===== src/rtl/wb_merge.sv =====
// Writeback merge: in-order pipe results take the register-file port; long-latency results queue in a
// FIFO and retire in idle slots. Optional busy_mask tracking is enabled with WB_BUSY_MASK_EN.
module wb_merge #(
    parameter int unsigned REG_NUMBER     = 32,
    parameter int unsigned REG_WIDTH      = 32,
    parameter int unsigned REG_ADDR_WIDTH = $clog2(REG_NUMBER),
    parameter int unsigned FIFO_DEPTH     = 4,
    parameter int unsigned STARVE_LIMIT   = 8
) (
    input  logic                          clk,
    input  logic                          rst_n,
    input  logic                          pipe_wb_valid,
    input  logic [REG_ADDR_WIDTH-1:0]     pipe_wb_addr,
    input  logic [REG_WIDTH-1:0]          pipe_wb_data,
    input  logic                          lu_valid,
    output logic                          lu_ready,
    input  logic [REG_ADDR_WIDTH-1:0]     lu_addr,
    input  logic [REG_WIDTH-1:0]          lu_data,
    output logic                          write_enable,
    output logic [REG_ADDR_WIDTH-1:0]     write_reg_addr,
    output logic [REG_WIDTH-1:0]          write_data,
    output logic [$clog2(FIFO_DEPTH):0]   fifo_count,
`ifdef WB_BUSY_MASK_EN
    output logic [REG_NUMBER-1:0]         busy_mask,
`endif
    output logic                          stall_req
);

    localparam int unsigned PtrW = $clog2(FIFO_DEPTH);
    localparam int unsigned CntW = PtrW + 1;
    localparam int unsigned StW  = $clog2(STARVE_LIMIT) + 1;

    logic [REG_ADDR_WIDTH-1:0] mem_addr_q [FIFO_DEPTH];
    logic [REG_WIDTH-1:0]      mem_data_q [FIFO_DEPTH];

    logic [PtrW-1:0]           rd_ptr_q, rd_ptr_d, wr_ptr_q, wr_ptr_d;
    logic [CntW-1:0]           count_q, count_d;
    logic [StW-1:0]            starve_q, starve_d;
    logic                      stall_q, stall_d;
    logic                      we_q, we_d;
    logic [REG_ADDR_WIDTH-1:0] waddr_q, waddr_d;
    logic [REG_WIDTH-1:0]      wdata_q, wdata_d;

    logic pipe_take, fifo_empty, pop, push;

    always_comb begin
        pipe_take  = pipe_wb_valid && (pipe_wb_addr != '0);
        fifo_empty = (count_q == '0);
        pop        = !pipe_take && !fifo_empty;
        lu_ready   = (count_q != CntW'(FIFO_DEPTH));
        // Address-0 results finish the handshake but are never stored.
        push       = lu_valid && lu_ready && (lu_addr != '0);

        rd_ptr_d = pop  ? rd_ptr_q + 1'b1 : rd_ptr_q;
        wr_ptr_d = push ? wr_ptr_q + 1'b1 : wr_ptr_q;
        count_d  = count_q + CntW'(push) - CntW'(pop);

        we_d    = pipe_take || pop;
        waddr_d = waddr_q;
        wdata_d = wdata_q;
        if (pipe_take) begin
            waddr_d = pipe_wb_addr;
            wdata_d = pipe_wb_data;
        end else if (pop) begin
            waddr_d = mem_addr_q[rd_ptr_q];
            wdata_d = mem_data_q[rd_ptr_q];
        end

        starve_d = starve_q;
        if (fifo_empty || pop) begin
            starve_d = '0;
        end else if (starve_q != StW'(STARVE_LIMIT - 1)) begin
            starve_d = starve_q + 1'b1;
        end

        stall_d = stall_q;
        if (pop) begin
            stall_d = 1'b0;
        end else if (!fifo_empty && (starve_q == StW'(STARVE_LIMIT - 1))) begin
            stall_d = 1'b1;
        end
    end

    always_ff @(posedge clk) begin
        if (push) begin
            mem_addr_q[wr_ptr_q] <= lu_addr;
            mem_data_q[wr_ptr_q] <= lu_data;
        end
    end

    always_ff @(posedge clk or negedge rst_n) begin
        if (!rst_n) begin
            rd_ptr_q <= '0;
            wr_ptr_q <= '0;
            count_q  <= '0;
            starve_q <= '0;
            stall_q  <= 1'b0;
            we_q     <= 1'b0;
            waddr_q  <= '0;
            wdata_q  <= '0;
        end else begin
            rd_ptr_q <= rd_ptr_d;
            wr_ptr_q <= wr_ptr_d;
            count_q  <= count_d;
            starve_q <= starve_d;
            stall_q  <= stall_d;
            we_q     <= we_d;
            waddr_q  <= waddr_d;
            wdata_q  <= wdata_d;
        end
    end

    assign write_enable   = we_q;
    assign write_reg_addr = waddr_q;
    assign write_data     = wdata_q;
    assign fifo_count     = count_q;
    assign stall_req      = stall_q;

`ifdef WB_BUSY_MASK_EN
    logic from_lu_q;

    always_ff @(posedge clk or negedge rst_n) begin
        if (!rst_n) begin
            from_lu_q <= 1'b0;
        end else begin
            from_lu_q <= pop;
        end
    end

    always_comb begin
        logic [PtrW-1:0] idx;
        busy_mask = '0;
        idx       = '0;
        for (int i = 0; i < FIFO_DEPTH; i++) begin
            idx = rd_ptr_q + PtrW'(i);
            if (CntW'(i) < count_q) begin
                busy_mask[mem_addr_q[idx]] = 1'b1;
            end
        end
        if (we_q && from_lu_q) begin
            busy_mask[waddr_q] = 1'b1;
        end
        busy_mask[0] = 1'b0;
    end
`endif

endmodule


===== config.mk =====
export PLATFORM = ihp-sg13g2
export DESIGN_NAME = wb_merge
export DESIGN_NICKNAME = d
export VERILOG_FILES = /design/src/rtl/wb_merge.sv
export SDC_FILE = /design/constraint.sdc
export NUM_CORES = 1
export LEC_CHECK = 0
export BUFFER_PORTS_ARGS = -buffer_cell sg13g2_buf_2
export CORE_MARGIN = 30
export CORE_UTILIZATION = 40
export DETAILED_ROUTE_END_ITERATION = 10
export HOLD_SLACK_MARGIN = 0.15
export PLACE_DENSITY = 0.6
export SLEW_MARGIN = 20
export SYNTH_ARGS = -nofsm -noshare
export SYNTH_HDL_FRONTEND = slang
export SYNTH_SLANG_ARGS = --single-unit

===== constraint.sdc =====
create_clock -name clk -period 1.2 [get_ports clk]
set_clock_uncertainty 0.05 [all_clocks]
set_input_delay 0.12 -clock clk [delete_from_list [all_inputs] [get_ports clk]]
set_output_delay 0.12 -clock clk [all_outputs]
set_load 0.02 [all_outputs]

## After elaboration in Yosys (flattened, before gate mapping)

Memory sizes are Yosys's and may differ from the RTL's.
Index checks and enable logic that the tools add are counted.

| cells by class | value |
|---|---|
| $add $sub $neg | 5 |
| equal/unequal tests | 3 |
| multiplexer cells | 10 |
| reduce and logical (&&, ||, !) cells | 15 |

Operator list:

| cell | count |
|---|---|
| 32-bit two-way mux | 2 |
| 5-bit two-way mux | 2 |
| 5-bit nonzero test | 2 |
| 4-bit two-way mux | 2 |
| 2-bit nonzero test | 3 |
| 1-bit logical AND | 5 |
| 2-bit by 1-bit adder with 2-bit output, second input constant | 2 |
| 4-bit by 1-bit adder with 4-bit output, second input constant | 1 |
| 4-bit by 3-bit equality test with 1-bit output, second input constant | 1 |
| 1-bit two-way mux | 4 |
| 4-bit by 3-bit inequality test with 1-bit output, second input constant | 1 |
| 3-bit by 1-bit adder with 3-bit output | 1 |
| 3-bit zero test | 1 |
| 3-bit inequality test, second input constant | 1 |
| 3-bit by 1-bit subtractor with 3-bit output | 1 |
| 1-bit zero test | 2 |
| 1-bit logical OR | 2 |

| word-level totals | value |
|---|---|
| flip-flop bits (word level) | 50 |
| memory bits (writable) | 148 |
| input port bits | 78 |
| output and inout port bits | 43 |
| word-level logic and storage cells | 43 |
| memories kept | 2 |

Memory list:

| name | depth | width | read ports | clocked after memory_dff | write ports | line | RTL |
|---|---|---|---|---|---|---|---|
| mem_data_q | 4 | 32 | 1 | 0 | 1 | 34 | `logic [REG_WIDTH-1:0] mem_data_q [FIFO_DEPTH];` |
| mem_addr_q | 4 | 5 | 1 | 0 | 1 | 33 | `logic [REG_ADDR_WIDTH-1:0] mem_addr_q [FIFO_DEPTH];` |

## Longest topological paths before layout

Gate-level depths: netlist (run 1).

| logic depth | value |
|---|---|
| word-level depth | 6 |
| mapped depth | 9 |
| mapped depth without buffers | 5 |

## Worst setup path before layout (run 1)

OpenSTA, ideal clock, no wires.

| path | value |
|---|---|
| path type | register -> register |
| start point | reg count_q[1], in the netlist fifo_count[1] |
| end point | mem mem_addr_q[3][0] (netlist name) |
| library setup time | 0.123 ns |
| arrival | 1.078 ns |
| data required time | 1.027 ns |
| setup slack | -0.051 ns |
| cell stages (with the launch flop) | 9 |
| buffers on the path | 4 |
| period minus slack after synthesis | 1.251 ns |
| cells stage by stage | dfrbpq_1 buf_2 nor2_1 nand2_2 nand4_1 buf_1 buf_8 buf_8 mux2_2 |

| on the way | value |
|---|---|
| word-level cells in the longest chain between the ends | 5 |

Ends and longest elaborated chain:

| what | line | RTL |
|---|---|---|
| start: declaration | 37 | `logic [CntW-1:0] count_q, count_d;` |
| start signal: assignment | 104 | `count_q <= count_d;` |
| 3-bit inequality test | 50 | `lu_ready = (count_q != CntW'(FIFO_DEPTH));` |
| named net lu_ready | 16 | `output logic lu_ready,` |
| 1-bit logical AND (2 in series) | 52 | `push = lu_valid && lu_ready && (lu_addr != '0);` |
| 1-bit two-way mux | 85 | `if (push) begin` |
| 1-bit two-way mux (implied by the code) | 86 | `mem_addr_q[wr_ptr_q] <= lu_addr;` |
| end: declaration | 33 |  |

The timed path passes the listed nets, and every way through them passes these cells.

## Worst setup path in the final report (run 1)

| path | value |
|---|---|
| start point | in pipe_wb_addr[3] |
| end point | reg waddr_q[0], in the netlist write_reg_addr[0] |

| on the way | value |
|---|---|
| word-level cells in the longest chain between the ends | 5 |
| elaborated cells on any way between the ends | 6 |
| classes of those cells | mux: 1; reduce/logical: 5 |

Ends and longest elaborated chain:

| what | line | RTL |
|---|---|---|
| start: declaration | 13 | `input logic [REG_ADDR_WIDTH-1:0] pipe_wb_addr,` |
| 5-bit nonzero test * | 47 | `pipe_take = pipe_wb_valid && (pipe_wb_addr != '0);` |
| 1-bit logical AND * | 47 |  |
| 1-bit zero test | 49 | `pop = !pipe_take && !fifo_empty;` |
| 1-bit logical AND | 49 |  |
| 2-bit nonzero test (no source line) | -- |  |
| end signal: assignment | 108 | `waddr_q <= waddr_d;` |
| end: declaration | 41 | `logic [REG_ADDR_WIDTH-1:0] waddr_q, waddr_d;` |

Mark *: on every way between the ends. The rest lies on a longest branch, timed or not.
A chain may end at the register's enable or synchronous reset.

==> results.md, run 1 <==
- Status: complete, but fails checks
- Failing checks: max-fanout violations
- Tap cell count: 0
- Drt wl/cell: 29.21 um
- Synth Area per Inst: around 26 sq um
- Filler cell count: between 2,000 and 2,500
- First-pass GRT wire length: about 48,000 um
- Final total power: roughly 0.029 W
- Compound-Gate Fraction of Synth Area: 0.04851
- Die Area: 0.06896 sq mm
- Simple-Gate Fraction of Synth Area: 0.05923
- Fin crit share: 0.9745
- Mapped Cells: 641
- Via/cell ratio: 5.377
- Final net count: around 1,200
- Initial DRC Count: around 200
- PortBufs: 120
- TritonCTS clock tree: done
- Clock Latency Late Sink: 0.37 ns
- Final slew viol count: 0
- Number of global-route vias before repair: ~6,500
- Gpl congestion: 0.5379
- Via count: roughly 5,900
- Worst setup SP type: input pin
- Max frequency: 855.1 MHz
- Clock buffer depth: 3
- Synth Flop Type: dfrbpq_1
- Most frequent cells in the layout: dfrbpq_1, tiehi, mux2_1
- Pin count of the biggest net entering global routing: 17
- Die X: approximately 260 um
- Remaining global-route overflow: 0
- Final HPWL DP: roughly 24,000 um
- Crit path top cell by count: dlygate4sd3_1
- Critical path class: in -> reg
- WL final: between 30,000 and 40,000 um
- Cell area after synthesis: between 0.015 and 0.02 sq mm
- TritonCTS Sinks: just under 200
- Min cycle time layout: 1.169 ns
- XOR/XNOR Fraction of Synth Area: 0.003536
- Cell Chain, Critical Path: dlygate4sd3_1, buf_2, inv_1, a21oi_2, buf_8, dlygate4sd3_1, o21ai_1
- Initial antenna violation count: 0
- Ant. Diodes: 0
- Final hold vios: 0
- Pre-antenna DRT Iters: 4
- Area grow syn2layout: 34.08%
- Slowest cell delay on critical path: around 0.42 ns
- Setup violators final: 0
- Worst Tran Pin Value: approximately 0.24 ns
- H-tree lvl count: 5
- Clk slew on worst S/H paths: around 0.03 ns
- Initial Util: 0.4056
- Register-to-register setup slack: about 0.060 ns
- WP data required: between 1 and 1.5 ns
- Max-fanout violation count: 1
- # rows: 53
- Antenna Violating Nets Remaining: 0
- Max-cap violations: 0
- Die Ht: roughly 260 um
- Most common cell after layout, fill and taps aside: dfrbpq_1
- Slew HR: 0.9026
- HP Class: in -> reg
- Distinct cell type count after synthesis: 34
- Total GRT Usage: 0.06148
- #FFs+latches synth: between 150 and 200
- Top Ports: ~120
- Worst Setup End Kind: flip-flop
- Largest family of logic cells by synthesized area: multiplexers
- CTS buffer count: 49
- Final core occ: 0.5438
- PD cells: between 1000 and 1500 mW/mm^2
- Leak: between 1000 and 1500 nW
- Ys Warns: 1
- Critical Path Slowest Stage Cell: dlygate4sd3_1
- Clock root buffer: buf_8
- CP Data Arrival Time: about 1.4 ns
- Residual DRC count: 0
- Core area: 0.04048 sq mm
- Seq/Total Area, Yosys: 0.5907
- Mux share of post-synthesis cell area: 0.2508
- Worst vdd ir: 19.91 mV
- Share of cells above drive strength 1: 0.2285
- Worst Path Max Fanout: 7
[cell type report]
type                            count  area, sq um  share of cell area
Tie cell                          148         1074             0.04879
Clock inverter                      6        32.66            0.001483
Sequential cell                   198         9703              0.4407
Multi-Input combinational cell    385         5962              0.2708
Inverter                            8        45.36            0.002060
Timing Repair Buffer              299         3687              0.1675
Clock buffer                       50         1511             0.06865
[through the flow]
stage / hold slack [ns] / area [sq um] / std cells / setup WS, ns / setup TNS, ns
after detailed placement: 0.2338 / 19050 / 953 / -0.07006 / -2.585
final: 0.2015 / 22020 / 1094 / 0.03060 / 0
after global placement: 0.2266 / 19050 / 953 / -0.05232 / -1.147
after global routing: 0.1859 / 22020 / 1094 / -0.009028 / -0.04180
after CTS: 0.1548 / 21920 / 1090 / 0.01385 / 0
after floorplan: 0.1656 / 17520 / 788 / 0.002106 / 0
[synth_stat cells, types with 2 or more instances]
cell type | instances | area, sq um
inv_1 | 7 | 38.10
nand2b_1 | 4 | 36.29
buf_1 | 18 | 130.6
nor4_1 | 3 | 32.66
mux2_2 | 13 | 259.5
nor3_1 | 6 | 54.43
xnor2_1 | 4 | 58.06
nand2_1 | 40 | 290.3
and4_1 | 2 | 29.03
dfrbpq_1 | 198 | 9700
o21ai_1 | 43 | 390.1
buf_16 | 4 | 181.4
buf_2 | 15 | 136.1
buf_8 | 11 | 259.5
nand2_2 | 2 | 21.77
mux2_1 | 135 | 2449
mux4_1 | 37 | 1410
nor2_1 | 3 | 21.77
nand3_1 | 5 | 45.36
a21oi_1 | 39 | 353.8
and3_1 | 3 | 38.10
nor2b_1 | 36 | 326.6
nand4_1 | 2 | 21.77
[repair_timing]
item / CTS / global route
resized for setup: 0 / 4
hold endpoints to repair: 198 / 6
setup buffers: 0 / 2
hold buffers: 81 / 3
endpoints found under the setup margin: 0 / 57
[worst max-delay path, delay by kind of cell]
family,cells,cell delay (ns)
buffers and inverters,5,1.06
AO/OA/AOI/OAI,2,0.19
[where the power goes]
group          internal [W]  switching (W)
logic               0.00527        0.00329
clock network       0.00398        0.00202
registers            0.0134        0.00112
[metal layers]
| metal | up-vias | wire length (um) | global-route usage |
|---|---|---|---|
| Metal5 | - | 0 | 0 |
| Metal4 | 0 | 134 | 0 |
| Metal3 | 22 | 14470 | 0.1039 |
| Metal2 | 2594 | 17350 | 0.1462 |
| Metal1 | 3266 | - | - |
[cells by family (layout without fill, tap and decap cells)]
family | after synthesis | count (layout)
xor gates and xnor gates | 4 | 4
DFF | 198 | 198
buffers and inverters | 57 | 363
muxes | 185 | 185
other | 1 | 148
and+or+nand+nor | 110 | 110
AOI/OAI and AO/OA | 86 | 86
[path summary, 6_finish.rpt]
path | from | endpoint | cells after the start
max in group asynchronous | rst_n | write_data[13] | 4
worst min-delay path | pipe_wb_addr[0] | write_data[29] | 6
worst max register to register | fifo_count[1] | mem_data_q[3][9] | 6
worst max-delay path | pipe_wb_addr[3] | write_reg_addr[0] | 7
worst min register to register | mem_addr_q[3][2] | mem_addr_q[3][2] | 2
min in group asynchronous | rst_n | fifo_count[2] | 2
[registers in the layout, indices dropped and copies added, names as in the netlist]
register,cells
starve_q,4
write_reg_addr,5
write_enable,1
fifo_count,3
write_data,32
wr_ptr_q,2
stall_req,1
mem_addr_q,20
rd_ptr_q,2
mem_data_q,128
No activity file was read; power rests on OpenSTA's default activity.
==> run 2: changes to the inputs <==
--- a/config.mk
+++ b/config.mk
@@ -6,6 +6,7 @@
 export NUM_CORES = 1
 export LEC_CHECK = 0
 export BUFFER_PORTS_ARGS = -buffer_cell sg13g2_buf_2
+export CORE_ASPECT_RATIO = 0.7
 export CORE_MARGIN = 30
 export CORE_UTILIZATION = 40
 export DETAILED_ROUTE_END_ITERATION = 10
==> run 2 against run 1 <==
Compared with the run above: critical path depth rose by 2; critical endpoint is now mem_data_q[1][31]; fmax rose by 1.0%; worst hold slack got worse by 0.29 ns; the run ends with negative hold slack, max-fanout violations unresolved; sequential share of layout area fell by 1.1 points; total power rose by 2.0%; non-clock buffer count rose by 28; final cell count rose by 2.6%; sequential power barely moved.
==> results.md, run 2 (synthesis gave the netlist of run 1 again) <==
- PortBufs: 120 (unchanged)
- H-tree lvl count: 5 (unchanged)
- Share of cells above drive strength 1: 0.2237 (was 0.2285)
- Die Ht: 229.5 um (was 262.6 um)
- Reg2reg path depth: 8 (was 6)
- Via count: 6,029 (was 5,882)
- Pre-antenna DRT Iters: 4 (unchanged)
- Clock Latency Late Sink: 0.37 ns (about the same)
- CP Data Arrival Time: 1.36 ns (about the same)
- Clock buffer depth: 3 (unchanged)
- PD cells: 1312 mW/mm^2 (was 1320 mW/mm^2)
- Initial Util: 0.4081 (was 0.4056)
- Critical Path Slowest Stage Cell: dlygate4sd3_1 (unchanged)
- Die X: 302.2 um (was 262.6 um)
- Clock share of power: 0.202 (was 0.206)
- Register-to-register setup slack: 0.05 ns (was 0.06 ns)
- Critical path class: in -> reg (unchanged)
- Setup TNS: 0 ns (unchanged)
- Leak: 1305 nW (was 1338 nW)
- Residual DRC count: 0 (unchanged)
- Most flops, register: mem_data_q (unchanged)
- Clock root buffer: buf_8 (unchanged)
- Final net count: 1,195 (was 1,167)
- Total GRT Usage: 0.06004 (was 0.06148)
- Initial DRC Count: 174 (was 201)
- Number of global-route vias before repair: 6,507 (was 6,532)
- Place WS: -0.03363 ns (was -0.07006 ns)
- Ant. Diodes: 0 (unchanged)
- Most common cell after layout, fill and taps aside: dfrbpq_1 (unchanged)
- TritonCTS clock tree: done (unchanged)
- WP data required: 1.40 ns (was 1.39 ns)
- Worst vdd ir: 22.23 mV (was 19.91 mV)
- # rows: 44 (was 53)
- Final hold vios: 1 (was 0)
- Worst Setup End Kind: flip-flop (unchanged)
- Slew HR: 0.8884 (was 0.9026)
- Top Ports: 121 (unchanged)
- Core area: 0.04024 sq mm (was 0.04048 sq mm)
- CP delay by family, top: buffers and inverters (unchanged)
- Unrepaired setup endpoints after global routing: true
- Failing checks: negative hold slack, max-fanout violations (was max-fanout violations)
- Number of flip-flops in the largest register: 128 (unchanged)
- Tap cell count: 0 (unchanged)
- Area grow syn2layout: 37.58% (was 34.08%)
- Flop pwr share: 0.491 (was 0.499)
- HP Class: in -> reg (unchanged)
- FF-to-FF End: mem_data_q[1][31] (was mem_data_q[3][9])
- Remaining global-route overflow: 0 (unchanged)
- Max-cap violations: 0 (unchanged)
- Fin worst setup slack: 0.04224 ns (was 0.03060 ns)
- Multi-input logic area: 0.005968 sq mm (was 0.005962 sq mm)
- Hold buffers post-CTS: 78 (was 81)
- Drt wl/cell: 28.52 um (was 29.21 um)
- Switching share of power: 0.2208 (was 0.2210)
- TritonCTS Sinks: 198 (unchanged)
- CP Buf/Inv Count: 5 (unchanged)
- Max-fanout violation count: 1 (unchanged)
- Hold Slack: -0.09049 ns (was 0.2015 ns)
- Setup violators final: 0 (unchanged)
- Worst Path Max Fanout: 6 (was 7)
- Initial antenna violation count: 0 (unchanged)
- Antenna Violating Nets Remaining: 0 (unchanged)
- Status: complete, but fails checks (unchanged)
- Max frequency: 863.7 MHz (was 855.1 MHz)
- Source of the worst register-to-register timing path: fifo_count[0] (was fifo_count[1])
- Fin crit share: 0.9648 (was 0.9745)
- Most frequent cells in the layout: dfrbpq_1, tiehi, mux2_1 (unchanged)
- Pin count of the biggest net entering global routing: 17 (unchanged)
- Gpl congestion: 0.5409 (was 0.5379)
- Final HPWL DP: 23,940 um (was 23,690 um)
- Combinational Power Share: 0.307 (was 0.294)
- Slowest cell delay on critical path: 0.35 ns (was 0.42 ns)
- Worst setup SP type: input pin (unchanged)
- Min cycle time layout: 1.158 ns (was 1.169 ns)
- Die Area: 0.06935 sq mm (was 0.06896 sq mm)
- First-pass GRT wire length: 47,040 um (was 47,900 um)
- Cell Chain, Critical Path: dlygate4sd3_1, buf_2, inv_2, a21oi_2, nand3_1, or2_2, buf_8, buf_16, mux2_2 (was dlygate4sd3_1, buf_2, inv_1, a21oi_2, buf_8, dlygate4sd3_1, o21ai_1)
- CTS buffer count: 49 (unchanged)
- Setup crit end: mem_data_q[1][31] (was write_reg_addr[0])
- Via/cell ratio: 5.373 (was 5.377)
- Final slew viol count: 0 (unchanged)
- Filler cell count: 2,016 (was 2,118)
- Reg area: 0.009705 sq mm (was 0.009703 sq mm)
- Net Sw Power: 0.006545 W (was 0.006422 W)
- Worst Tran Pin Value: 0.2798 ns (was 0.2442 ns)
- Clk slew on worst S/H paths: 0.03 ns (about the same)
- Stages on worst setup path: 9 (was 7)
- Critical path origin: lu_addr[2] (was pipe_wb_addr[3])
- WL final: 31,990 um (was 31,950 um)
- P_int: 0.02310 W (was 0.02264 W)
## run 2: cell types whose count changed in the layout (fill, tap and decap cells not counted)
cell | before | now
buf_1 | 40 | 73
buf_4 | 20 | 4
buf_8 | 56 | 68
buf_16 | 16 | 25
dlygate4sd3_1 | 83 | 76
buf_2 | 134 | 129
dlygate4sd2_1 | 0 | 2
a21oi_1 | 38 | 39
a21oi_2 | 2 | 1
dfrbpq_1 | 196 | 195
dfrbpq_2 | 2 | 3
nor4_1 | 3 | 2
nor4_2 | 1 | 2
## run 2: power groups by stage
stage	combinational, W	sequential (W)	clock [W]
finish	0.00909	0.0146	0.00599
global route	0.00979	0.0149	0.00632
floorplan	0.00603	0.0146	0
CTS	0.00898	0.0146	0.00606
detailed placement	0.00875	0.0147	0
global placement	0.00872	0.0147	0
## run 2: worst min-delay path by stage
stage	startpoint	to	slack (ns)	cells past startpoint
after floorplan	rst_n	fifo_count[2]	0.17	0
after global placement	mem_addr_q[2][2]	mem_addr_q[2][2]	0.23	2
after detailed placement	mem_addr_q[2][2]	mem_addr_q[2][2]	0.23	2
after CTS	pipe_wb_addr[4]	write_reg_addr[4]	-0.13	3
after global routing	pipe_wb_addr[4]	write_reg_addr[4]	-0.13	3
final	pipe_wb_addr[4]	write_reg_addr[4]	-0.09	3
## run 2: area by class of cell
cell class              count  area share
flip-flops and latches    198      0.4296
repair buffers            327      0.1883
inverters                   8    0.002008
clock buffers              50     0.06690
clock inverters             6    0.001446
multi-input cells         385      0.2642
tie cells                 148     0.04755
## run 2: worst reg2reg max path: cells and delay by family, from the launching register on
family / cells / stage delay (ns)
AND/OR/NAND/NOR: 4 / 0.36
flip-flops: 1 / 0.21
buffers and inverters: 3 / 0.26
multiplexers: 1 / 0.14
## run 2: repair_timing
item                       CTS  global route
resized for setup            0            11
hold endpoints to repair   196             2
setup buffers                1            27
setup endpoints to repair    1           109
pin swaps                    0             8
## run 2: metrics by stage
stage | cells | total power [W] | area (sq um) | util
after floorplan | 788 | 0.02060 | 17520 | -
after global placement | 962 | 0.02337 | 19490 | 0.4843
final | 1122 | 0.02965 | 22590 | 0.5615
after global routing | 1122 | 0.03097 | 22590 | 0.5615
after detailed placement | 962 | 0.02343 | 19490 | 0.4843
after CTS | 1097 | 0.02965 | 22330 | 0.5549
## run 2: per-layer routing
metal   GRT usage  vias up  wire [um]
Metal5          0        -          0
Metal4  0.0001255        0        210
Metal3     0.1080       25      15360
Metal2     0.1344     2684      16430
Metal1          -     3320          -
